$ cat src/rtl/trg_pkg.sv
// Shared types and constants for the per-channel trigger pulse generator.
package trg_pkg;

    typedef enum logic [1:0] {
        ST_IDLE,
        ST_DELAY,
        ST_PULSE,
        ST_HOLDOFF
    } trg_state_t;

    localparam int unsigned TRG_NCH    = 8;
    localparam int unsigned DROP_CNT_W = 16;

    // Counter must hold the largest reload value; never narrower than 1 bit.
    function automatic int unsigned cnt_width(input int unsigned d,
                                              input int unsigned p,
                                              input int unsigned h);
        int unsigned m;
        int unsigned w;
        m = d;
        if (p > m) m = p;
        if (h > m) m = h;
        w = $clog2(m + 1);
        return (w < 1) ? 1 : w;
    endfunction

endpackage

$ cat src/rtl/trg_pulse_chan.sv
// One trigger channel: IDLE -> DELAY -> PULSE -> HOLDOFF sequencer with a shared down-counter.
module trg_pulse_chan
    import trg_pkg::*;
#(
    parameter int unsigned DELAY   = 2,
    parameter int unsigned PULSE_W = 3,
    parameter int unsigned HOLDOFF = 1,
    parameter int unsigned CW      = cnt_width(DELAY, PULSE_W, HOLDOFF)
) (
    input  logic clk,
    input  logic rst,
    input  logic edge_i,
    input  logic en_i,
    output logic pulse_o,
    output logic busy_o,
    output logic drop_o
);

    localparam logic [CW-1:0] DLY_LD = CW'((DELAY   == 0) ? 0 : DELAY - 1);
    localparam logic [CW-1:0] PLS_LD = CW'((PULSE_W == 0) ? 0 : PULSE_W - 1);
    localparam logic [CW-1:0] HLD_LD = CW'((HOLDOFF == 0) ? 0 : HOLDOFF - 1);

    trg_state_t    state_q, state_d;
    logic [CW-1:0] cnt_q, cnt_d;
    logic          accept;

    assign accept = edge_i & en_i;

    always_ff @(posedge clk or posedge rst) begin
        if (rst) begin
            state_q <= ST_IDLE;
            cnt_q   <= '0;
        end else begin
            state_q <= state_d;
            cnt_q   <= cnt_d;
        end
    end

    always_comb begin
        state_d = state_q;
        cnt_d   = cnt_q;
        unique case (state_q)
            ST_IDLE: begin
                if (accept) begin
                    if (DELAY == 0) begin
                        state_d = ST_PULSE;
                        cnt_d   = PLS_LD;
                    end else begin
                        state_d = ST_DELAY;
                        cnt_d   = DLY_LD;
                    end
                end
            end
            ST_DELAY: begin
                if (cnt_q == '0) begin
                    state_d = ST_PULSE;
                    cnt_d   = PLS_LD;
                end else begin
                    cnt_d = cnt_q - CW'(1);
                end
            end
            ST_PULSE: begin
                if (cnt_q == '0) begin
                    if (HOLDOFF == 0) begin
                        state_d = ST_IDLE;
                        cnt_d   = '0;
                    end else begin
                        state_d = ST_HOLDOFF;
                        cnt_d   = HLD_LD;
                    end
                end else begin
                    cnt_d = cnt_q - CW'(1);
                end
            end
            ST_HOLDOFF: begin
                if (cnt_q == '0) begin
                    state_d = ST_IDLE;
                end else begin
                    cnt_d = cnt_q - CW'(1);
                end
            end
            default: begin
                state_d = ST_IDLE;
                cnt_d   = '0;
            end
        endcase
    end

    // Outputs come from registered state only; acceptance needs a registered IDLE.
    assign pulse_o = (state_q == ST_PULSE);
    assign busy_o  = (state_q != ST_IDLE);
    assign drop_o  = accept & (state_q != ST_IDLE);

endmodule

$ cat src/rtl/trg_pulse_gen.sv
// NCH independent trigger pulse channels fed by rising edges of trg.
// Define TRG_DROP_CNT_EN to add the saturating drop_cnt counter and its drop_clr input.
module trg_pulse_gen
    import trg_pkg::*;
#(
    parameter int unsigned NCH     = TRG_NCH,
    parameter int unsigned DELAY   = 2,
    parameter int unsigned PULSE_W = 3,
    parameter int unsigned HOLDOFF = 1
) (
    input  logic                  clk,
    input  logic                  rst,
    input  logic                  en,
    input  logic [NCH-1:0]        trg,
`ifdef TRG_DROP_CNT_EN
    input  logic                  drop_clr,
    output logic [DROP_CNT_W-1:0] drop_cnt,
`endif
    output logic [NCH-1:0]        pulse_out,
    output logic [NCH-1:0]        busy
);

    logic [NCH-1:0] trg_q;
    logic [NCH-1:0] edge_w;
    logic [NCH-1:0] drop_w;

    always_ff @(posedge clk or posedge rst) begin
        if (rst) begin
            trg_q <= '0;
        end else begin
            trg_q <= trg;
        end
    end

    assign edge_w = trg & ~trg_q;

    for (genvar i = 0; i < NCH; i++) begin : g_chan
        trg_pulse_chan #(
            .DELAY  (DELAY),
            .PULSE_W(PULSE_W),
            .HOLDOFF(HOLDOFF)
        ) u_chan (
            .clk    (clk),
            .rst    (rst),
            .edge_i (edge_w[i]),
            .en_i   (en),
            .pulse_o(pulse_out[i]),
            .busy_o (busy[i]),
            .drop_o (drop_w[i])
        );
    end

`ifdef TRG_DROP_CNT_EN
    localparam int unsigned SUM_W = DROP_CNT_W + 1;

    logic [DROP_CNT_W-1:0] drop_cnt_q, drop_cnt_d;
    logic [SUM_W-1:0]      drop_sum;

    always_comb begin
        drop_sum = {1'b0, drop_cnt_q} + SUM_W'($countones(drop_w));
        if (drop_clr) begin
            drop_cnt_d = '0;
        end else if (drop_sum[DROP_CNT_W]) begin
            drop_cnt_d = '1;
        end else begin
            drop_cnt_d = drop_sum[DROP_CNT_W-1:0];
        end
    end

    always_ff @(posedge clk or posedge rst) begin
        if (rst) begin
            drop_cnt_q <= '0;
        end else begin
            drop_cnt_q <= drop_cnt_d;
        end
    end

    assign drop_cnt = drop_cnt_q;
`else
    logic unused_drop;
    assign unused_drop = |drop_w;
`endif

endmodule

$ cat config.mk
export PLATFORM = ihp-sg13g2
export DESIGN_NAME = trg_pulse_gen
export DESIGN_NICKNAME = d
export VERILOG_FILES = /design/src/rtl/trg_pkg.sv /design/src/rtl/trg_pulse_chan.sv /design/src/rtl/trg_pulse_gen.sv
export SDC_FILE = /design/constraint.sdc
export NUM_CORES = 1
export LEC_CHECK = 0
export BUFFER_PORTS_ARGS = -buffer_cell sg13g2_buf_2
export CAP_MARGIN = 20
export CORE_UTILIZATION = 51
export DETAILED_ROUTE_END_ITERATION = 12
export HOLD_SLACK_MARGIN = 0.15
export PLACE_DENSITY = 0.75
export SLEW_MARGIN = 5
export SYNTH_ARGS = -nofsm -noshare
export SYNTH_HDL_FRONTEND = slang
export SYNTH_SLANG_ARGS = --single-unit
$ cat constraint.sdc
create_clock -name clk -period 1 [get_ports clk]
set_input_delay 0.05 -clock clk [delete_from_list [all_inputs] [get_ports clk]]
set_output_delay 0.05 -clock clk [all_outputs]
set_load 0.02 [all_outputs]
; ---- Word-level counts from Yosys, hierarchy flattened
; Cells that the tools add are included.
[totals]
input_bits = 11
register_bits = 40
output_inout_bits = 16
word_cells = 211
[op_classes]
bitwise_logic = 10
muxes = 72
add_sub_neg = 8
eq_ne = 64
n_reduce_logical = 40
[ops]
columns = operator, count
row1 = 2-bit one-hot mux with 4 select lines, 16
row2 = 2-bit two-way mux, 56
row3 = 2-bit by 1-bit != test with 1-bit output (second input constant), 24
row4 = 2-bit equality test (second input constant), 16
row5 = 2-bit logical NOT, 16
row6 = 2-bit != test (second input constant), 16
row7 = 4-bit AND reduction, 8
row8 = 2-bit by 1-bit equality test with 1-bit output (second input constant), 8
row9 = 2-bit AND reduction, 8
row10 = 2-bit nonzero test, 8
row11 = 2-bit by 1-bit subtractor with 2-bit output (second input constant), 8
row12 = 1-bit bitwise AND, 8
row13 = 8-bit bitwise AND, 1
row14 = 8-bit NOT, 1

; ---- Depth between registers and ports, before layout
; Gate-level depths: netlist of the first run.
[depth]
word_depth = 5
depth_mapped = 4
ltp_nobuf = 4

; ---- Modules after synthesis
; Synthesis of the first run repeated with hierarchy kept, for this count alone.
[unflattened]
hier_cells = 193
hier_area_um2 = 3474.3
[by_module_without_submodules]
columns = module, seq_area_each_um2, area_each_um2, cells_per_inst, n_inst
row1 = trg_pulse_chan, 196.0, 371.9, 22, 8
row2 = trg_pulse_gen, 391.9, 499.0, 17, 1

; ---- Worst setup path after synthesis of the first run
; Ideal clock, no wire load.
[synth_timing]
path_kind = register to register
start = register g_chan[5].u_chan.cnt_q[0]
end = register g_chan[5].u_chan.state_q[0]
path_buffers = 0
required_ps = 881
stages_incl_launch_ff = 4
t_arrival_ps = 523
period_less_slack_ps = 642
setup_slack_ps = 358
setup_time_ps = 119
path_cell_list = dfrbpq_1 -> nor2_2 -> mux2_1 -> or2_1
[synth_between]
elab_chain_cells = 3
elab_cells_between_ends = 5
cone_classes = 3 x eq/ne / 2 x reduce/logical
[synth_rtl]
columns = element, line_no
row1 = "start, declared", trg_pulse_chan.sv:24  ; logic [CW-1:0] cnt_q, cnt_d;
row2 = "start signal, assigned", trg_pulse_chan.sv:35  ; cnt_q <= cnt_d;
row3 = 2-bit logical NOT *, "trg_pulse_chan.sv:55, trg_pulse_chan.sv:63, trg_pulse_chan.sv:76"
row4 = 2-bit != test (no line) / 2-bit by 1-bit != test with 1-bit output (equally long branches), --
row5 = 4-bit AND reduction (no line) *, --
row6 = "end signal, assigned", trg_pulse_chan.sv:34  ; state_q <= state_d;
row7 = "end, declared", trg_pulse_chan.sv:23  ; trg_state_t state_q, state_d;
; Every way passes the cells marked *; elsewhere a longest branch is shown, timed or not.
; A chain may end at the register's enable or synchronous reset.

==> out/metrics.yaml, run 1 <==
status: "finished, final reports clean"
syn_area_per_cell_um2: 17.34
numCtsBuffers: 9
clk_pin_slew_ns: 0.04
cts_setup_buffers: 0
dp_hpwl_mm: 3.711
final_area_um2: 3937
worstPathCellList: "dlygate4sd3_1 -> buf_2 -> inv_1 -> buf_2 -> buf_1"
powerDensity_nw_per_um2: 1509
drv_fanout: 0
drt_iter0_drc: 33
netlist_top_cells_area: "dfrbpq_1, nand3_1, nand3b_1"
wl_per_cell_um: 20.96
fin_cells: 236
cp_slowest_stage_delay_ns: 0.36
slew_viol_final: 0
path_delay_family: "buffers and inverters"
drtPass1Iterations: 4
clkSinkCount: 40
cp_slowest_cell: "dlygate4sd3_1"
root_buffer: "buf_4"
routedLengthmetal2_mm: 2.649
grt_max_degree: 9
critPathKind: "primary input to asynchronous set/reset pin"
grt_use_total_pct: 5.356
cp.buffers_inverters: 5
fin_crit_sh_pct: 84.18
coreArea_um2: 6516
grt_pass1_vias: 1455
drt_wl_total_mm: 4.946
drv_cap: 0
synth_cell_types: 22
post-route-min-period_ns: 0.8418
yosysWarnings: 1
cp.arrival_ns: 0.92
std_cell_rows: 21
ir_drop_uv: 12820
synth.net_count: 212
final_util_pct: 60.43
place.gp.congestion: 0.4742
setup_viol: 0
slew_headroom_pct: 91.25
hp-class: "primary input to flop"
routed.top_layer: "Metal4"
synth_ff_type: "dfrbpq_1"
metal4_length_um: 54
cp_common_cell: "buf_2"
fmax_mhz: 1188
num_vias: 1410
required_ns: 1.08
fin_skew_ns: 0.003076
timing_hold_violations_final: 0
die_h_um: 117.7
r2r_slack_ns: 0.30
route.metal3.wl_mm: 2.242
diodes: 0
drive_gt1_share_pct: 18.64
die_x_um: 117.7
p_leak_nw: 184.6
syn2layout_area_growth_pct: 12.96
h-tree-depth: 3
synth.cell_area_um2: 3485
via_per_inst: 5.975
n_tap_cell: 0
cp_max_fo: 8
dpl.cell_count: 217
rsz0062_at_grt: "false"
nFillCells: 336
ys_seq_area_share_pct: 56.23
clk_path_buf_depth: 2
antenna_found_initial: 0
antenna_left: 0
port_buffers: 26
die-area_um2: 13850
ctsResizeCount: 0
place_area_um2: 3643
synth-seq-cells: 40
synth_top_area_share_pct: 56.23
tns_ns: 0
drcViolationCount: 0
cts_tree: "done"
holdWs_ns: 0.3012
yosysTopAreaCell: "dfrbpq_1"
nets: 249
start_kind: "primary input"
clk_latency_ns: 0.21
ctsHoldBuffers: 10
start_util_pct: 53.49
ios: 27
cp-end-kind: "asynchronous set/reset pin"
worst_pin_slew_ns: 0.2195
synth_cells: 201
grt_pass1_wl_mm: 8.344
grt_overflow_total: 0
-- stage by stage --
step           worst slack (ns)  power [W]
3_3_place_gp             0.3247   0.005246
4_1_cts                  0.1657   0.005986
5_1_grt                 0.08402   0.006309
3_5_place_dp             0.3149   0.005295
2_1_floorplan           0.04565   0.004890
6_report                 0.1582   0.005940
-- state kept, by name (all words and copies together) (netlist names) --
| name | cells |
|---|---|
| g_chan.u_chan.cnt_q | 16 |
| g_chan.u_chan.state_q | 16 |
| trg_q | 8 |
-- cells by family after synthesis --
group | share of synthesized area [%]
simple gates | 28.43
flops | 56.23
buf+inv | 6.403
compound gates | 4.573
xor+xnor | 3.332
mux | 1.041
-- routing by layer --
| layer | global-route usage (%) | up-vias |
|---|---|---|
| Metal1 | - | 776 |
| Metal2 | 12.99 | 619 |
| Metal3 | 8.929 | 15 |
| Metal4 | 0 | 0 |
| Metal5 | 0 | - |
-- final timing paths --
check	startpoint	end	cells past startpoint
max in group clk	g_chan[0].u_chan.state_q[0]$_DFFE_PP0P_	busy[0]	3
worst min-delay path	trg[6]	trg_q[6]$_DFF_PP0_	2
worst max-delay path	rst	g_chan[5].u_chan.state_q[0]$_DFFE_PP0P_	5
worst max register to register	g_chan[5].u_chan.state_q[0]$_DFFE_PP0P_	g_chan[5].u_chan.cnt_q[1]$_DFFE_PP0P_	4
min in group asynchronous	rst	trg_q[1]$_DFF_PP0_	3
worst min register to register	g_chan[5].u_chan.state_q[1]$_DFFE_PP0P_	g_chan[5].u_chan.state_q[1]$_DFFE_PP0P_	1
-- cell usage in the layout, fill, tap and decap left out, drive strengths merged, types with 5 or more instances in the layout --
master	instances
buf	42
dfrbpq	40
nand3	24
nor2	19
inv	17
nand3b	14
nor2b	13
nand2	11
dlygate4sd3	10
a22oi	8
and2	7
xnor2	6
nand4	6
or2	5
a221oi	5
-- power breakdown --
group	internal, W	switching [W]
logic	0.000898	0.000899
clock network	0.000330	0.000331
registers	0.00306	0.000420
-- layout make-up --
type | count | area, µm² | area share [%]
sequential | 40 | 1960 | 49.77
multi-input combinational | 127 | 1303 | 33.09
timing repair buffer | 43 | 451.8 | 11.47
clock buffer | 9 | 130.6 | 3.318
inverter | 17 | 92.53 | 2.350
-- synthesized netlist by cell type, types with 2 or more instances --
master / instances
buf_1: 16
xor2_1: 2
xnor2_1: 6
or3_1: 2
nand4_1: 6
and2_1: 7
nand2b_1: 2
or2_1: 5
a221oi_1: 5
dfrbpq_1: 40
nor2_2: 6
a22oi_1: 8
inv_1: 17
mux2_1: 2
nor2b_1: 12
nand2_1: 11
nand3_1: 24
nor2_1: 13
nand3b_1: 14
Note: power is estimated with default switching activity, not from simulation.
==> inputs of run 2 (changes only) <==
CORE_UTILIZATION = 57   (was 51)
PLACE_DENSITY = 0.79   (was 0.75)
clock period = 0.8 ns   (was 1 ns; I/O delays follow)
==> out/metrics.yaml, run 2 (synthesized netlist as in run 1, its figures left out) <==
status: "finished, final reports clean"
power.internal_w: 0.005550
tns_ns: 0
timing.final.ws_setup_ns: 0.05814
ctsHoldBuffers: 9
slew_viol_final: 0
cp_max_fo: 6
start_util_pct: 59.29
clkSinkCount: 40
grtUsagemetal3_pct: 8.598
diodes: 0
num_vias: 1483
die_x_um: 113.2
use_metal4_pct: 0
place.gp.congestion: 0.4846
gr-max-usage-layer: "Metal2"
grt_use_total_pct: 6.366
drt_iter0_drc: 84
fin_crit_sh_pct: 92.73
n_tap_cell: 0
cts_tree: "done"
p_leak_nw: 142.7
drv_fanout: 0
root_buffer: "buf_4"
die-area_um2: 12810
p_sw_share_pct: 28.52
nets: 253
worst_pin_slew_ns: 0.2188
port_buffers: 26
critPathKind: "flop to flop"
post-route-min-period_ns: 0.7419
coreArea_um2: 5879
wl_per_cell_um: 22.72
via_per_inst: 6.179
clk_pin_slew_ns: 0.04
h-tree-depth: 3
drtPass1Iterations: 4
fin_cells: 240
place_ws_ns: 0.1065
finalPower_w: 0.007765
final_util_pct: 68.86
cp.arrival_ns: 0.83
final_common_cell: "buf_2"
timing_hold_violations_final: 0
drv_cap: 0
grt_max_degree: 9
drt_wl_total_mm: 5.453
hp-class: "primary input to flop"
combPwrFrac_pct: 31.8
cp_slowest_cell: "dfrbpq_1"
gr-usage-metal2_pct: 18.05
cp-end-kind: "flop"
syn2layout_area_growth_pct: 16.14
start_kind: "flop"
reg_top3: "g_chan.u_chan.cnt_q (16), g_chan.u_chan.state_q (16), trg_q (8)"
cp_slowest_stage_delay_ns: 0.23
pwr-share-seq_pct: 57.6
mostFrequentLayoutCells: "buf_2, dfrbpq_1, nand3_1"
setup_viol: 0
ios: 27
grt_pass1_vias: 1502
cp_common_cell: "nand3_1"
powerDensity_nw_per_um2: 1918
clk_path_buf_depth: 2
slew_headroom_pct: 91.28
clk_latency_ns: 0.22
grt_overflow_total: 0
drcViolationCount: 0
std_cell_rows: 20
die_h_um: 113.2
p_sw_w: 0.002215
grt_pass1_wl_mm: 8.956
dpl.cell_count: 216
dp_hpwl_mm: 4.025
numCtsBuffers: 9
worstPathCellList: "or2_1 -> buf_2 -> nand3_1 -> nand3_1"
clkPwrFrac_pct: 10.6
drive_gt1_share_pct: 31.25
required_ns: 0.89
antenna_left: 0
fmax_mhz: 1348
antenna_found_initial: 0
nFillCells: 268
fin_skew_ns: 0.004408
ir_drop_uv: 12250
[run 2: cell count changes in the layout (fill, tap and decap cells not counted), sizes merged]
cell and change:
buf +5, dlygate4sd3 -1
[run 2: routing by layer]
layer / up-vias / wire length (µm)
Metal2: 679 / 3213
Metal4: 2 / 128
Metal3: 25 / 2107
Metal5: - / 3
Metal1: 777 / -
[run 2: worst paths after layout]
path | from | endpoint | slack, ns | cells after the start
setup / recovery | g_chan[4].u_chan.state_q[0]$_DFFE_PP0P_ | g_chan[4].u_chan.cnt_q[1]$_DFFE_PP0P_ | 0.06 | 4
hold / removal | en | g_chan[5].u_chan.cnt_q[0]$_DFFE_PP0P_ | 0.12 | 3
setup reg to reg | g_chan[4].u_chan.state_q[0]$_DFFE_PP0P_ | g_chan[4].u_chan.cnt_q[1]$_DFFE_PP0P_ | 0.06 | 4
hold reg to reg | g_chan[5].u_chan.state_q[1]$_DFFE_PP0P_ | g_chan[5].u_chan.state_q[1]$_DFFE_PP0P_ | 0.30 | 1
max in group asynchronous | rst | g_chan[7].u_chan.cnt_q[1]$_DFFE_PP0P_ | 0.09 | 4
min in group asynchronous | rst | trg_q[1]$_DFF_PP0_ | 0.43 | 3
[run 2: power groups by stage]
stage / Combinational, W / Clock, W / Sequential (W)
6_report: 0.00247 / 0.000826 / 0.00447
2_1_floorplan: 0.00187 / 0 / 0.00424
4_1_cts: 0.00233 / 0.000850 / 0.00437
3_5_place_dp: 0.00229 / 0 / 0.00438
5_1_grt: 0.00273 / 0.000924 / 0.00457
3_3_place_gp: 0.00215 / 0 / 0.00431
[run 2: critical path: cells and delay by family (launching register included)]
| family | cells | cell delay [ns] |
|---|---|---|
| buf+inv | 1 | 0.09 |
| flops | 1 | 0.23 |
| simple gates | 3 | 0.29 |
[run 2: repair_timing]
action,4_1_cts,5_1_grt
setup buffers,0,6
pin swaps,0,4
endpoints found under the hold margin,34,6
endpoints found under the setup margin,4,15
cloned,0,0
resized for setup,4,22
[run 2: final cells by class]
class / count / area, µm² / area share, %
sequential: 40 / 1985 / 49.04
multi-input combinational: 127 / 1343 / 33.17
timing repair buffer: 47 / 493.5 / 12.19
clock buffer: 9 / 130.6 / 3.227
inverter: 17 / 96.16 / 2.376
[run 2: through the flow]
step           hold WS (ns)  cell area (µm²)
2_1_floorplan       0.07223             3487
3_3_place_gp         0.1387             3658
3_5_place_dp         0.1374             3658
4_1_cts              0.1143             3950
5_1_grt              0.1293             4048
6_report             0.1169             4048
==> inputs of run 3 (changes only) <==
==> constraint.sdc (replaced) <==
create_clock -name clk -period 0.8 [get_ports clk]
set_input_delay 0.04 -clock clk [delete_from_list [all_inputs] [get_ports clk]]
set_output_delay 0.04 -clock clk [all_outputs]
set_load 0.005 [all_outputs]
==> out/metrics.yaml, run 3 (synthesized netlist as in run 1, its figures left out) <==
port_buffers: 26
clkSinkCount: 40
clk_pin_slew_ns: 0.04
die_h_um: 113.2
antenna_left: 0
antenna_found_initial: 0
status: "finished, final reports clean"
grt_use_total_pct: 6.341
start_util_pct: 59.29
hp-class: "primary input to flop"
h-tree-depth: 3
cp-end-kind: "output port"
cts_tree: "done"
wl_per_cell_um: 22.66
worst_pin_slew_ns: 0.2183
clk_latency_ns: 0.22
via_per_inst: 6.160
mostFrequentLayoutCells: "dfrbpq_1, buf_2, nand3_1"
cp_slowest_stage_delay_ns: 0.23
required_ns: 0.76
place.gp.congestion: 0.4846
drtPass1Iterations: 4
timing_hold_violations_final: 0
n_tap_cell: 0
post-route-min-period_ns: 0.7476
rsz0062_at_grt: "true"
critPathKind: "flop to output port"
grt_overflow_total: 0
setup_viol: 0
nets: 251
drv_cap: 0
diodes: 0
fin_skew_ns: 0.004196
grt_pass1_vias: 1496
drive_gt1_share_pct: 26.47
cp_slowest_cell: "dfrbpq_1"
drt_iter0_drc: 80
drt_wl_total_mm: 5.394
num_vias: 1466
finalPower_w: 0.007444
start_kind: "flop"
die-area_um2: 12810
numCtsBuffers: 9
path_delay_family: "flip-flops"
powerDensity_nw_per_um2: 1856
ios: 27
worstSetupStartpoint: "g_chan[3].u_chan.state_q[1]$_DFFE_PP0P_"
dp_hpwl_mm: 4.025
cp_max_fo: 5
std_cell_rows: 20
final_common_cell: "dfrbpq_1"
p_leak_nw: 144.5
slew_viol_final: 0
die_x_um: 113.2
ctsHoldBuffers: 9
ir_drop_uv: 11940
fin_crit_sh_pct: 93.45
drcViolationCount: 0
cp.buffers_inverters: 1
coreArea_um2: 5879
worstPathCellList: "nor2b_1 -> buf_2"
drv_fanout: 0
grt_pass1_wl_mm: 8.920
root_buffer: "buf_4"
holdWs_ns: 0.1179
slew_headroom_pct: 91.29
r2r_start: "g_chan[4].u_chan.state_q[0]$_DFFE_PP0P_"
grt_max_degree: 9
clk_path_buf_depth: 2
fmax_mhz: 1338
hp-start: "en"
cp.arrival_ns: 0.71
reg_top3: "g_chan.u_chan.cnt_q (16), g_chan.u_chan.state_q (16), trg_q (8)"
syn2layout_area_growth_pct: 15.04
==> run 3: changes by cell type in the layout (fill, tap and decap cells not counted), sizes merged <==
cell / delta
buf: -2
==> run 3: layout make-up <==
| cell class | count | area [µm²] |
|---|---|---|
| Multi-Input combinational cell | 127 | 1339 |
| Clock buffer | 9 | 130.6 |
| Inverter | 17 | 94.35 |
| Fill cell | 268 | 1869 |
| Timing Repair Buffer | 45 | 477.2 |
| Sequential cell | 40 | 1969 |
==> run 3: final timing paths <==
| check | to | slack (ns) | depth (start not counted) |
|---|---|---|---|
| max in group asynchronous | g_chan[7].u_chan.cnt_q[1]$_DFFE_PP0P_ | 0.08 | 4 |
| min in group asynchronous | trg_q[1]$_DFF_PP0_ | 0.43 | 3 |
| max | pulse_out[3] | 0.05 | 2 |
| min | g_chan[1].u_chan.state_q[0]$_DFFE_PP0P_ | 0.12 | 3 |
| min reg2reg | g_chan[6].u_chan.state_q[1]$_DFFE_PP0P_ | 0.31 | 1 |
| max reg2reg | g_chan[4].u_chan.cnt_q[1]$_DFFE_PP0P_ | 0.06 | 4 |
==> run 3: worst min-delay path, cell delays in order <==
cell and delay, ns:
buf_2 0.11, nand3b_1 0.09, a221oi_1 0.07
==> run 3: through the flow <==
step                      setup TNS (ns)  instances  setup WS [ns]  cell area (µm²)  utilization (%)
final                                  0        238        0.05243             4010            68.21
after global routing            -0.03329        238       -0.02891             4010            68.21
after CTS                              0        234       0.003275             3939            67.01
after detailed placement               0        216         0.1065             3658            62.22
after global placement                 0        216         0.1465             3658            62.22
after floorplan                        0        201         0.1579             3487                -
==> run 3: power by group <==
part	internal (W)	switching, W	total, W
Combinational	0.00120	0.000989	0.00219
Sequential	0.00385	0.000575	0.00443
Clock	0.000412	0.000414	0.000826
==> run 3: timing repair <==
action,CTS,global route
pin swaps,0,3
endpoints found under the hold margin,34,6
setup buffers,0,4
setup endpoints to repair,1,12
gates resized for setup,1,14
==> run 3: layer usage <==
| metal | up-vias | wire length, µm | global-route usage (%) |
|---|---|---|---|
| Metal3 | 19 | 2103 | 8.598 |
| Metal5 | - | 0 | 0 |
| Metal1 | 775 | - | - |
| Metal2 | 672 | 3190 | 17.94 |
| Metal4 | 0 | 100 | 0 |
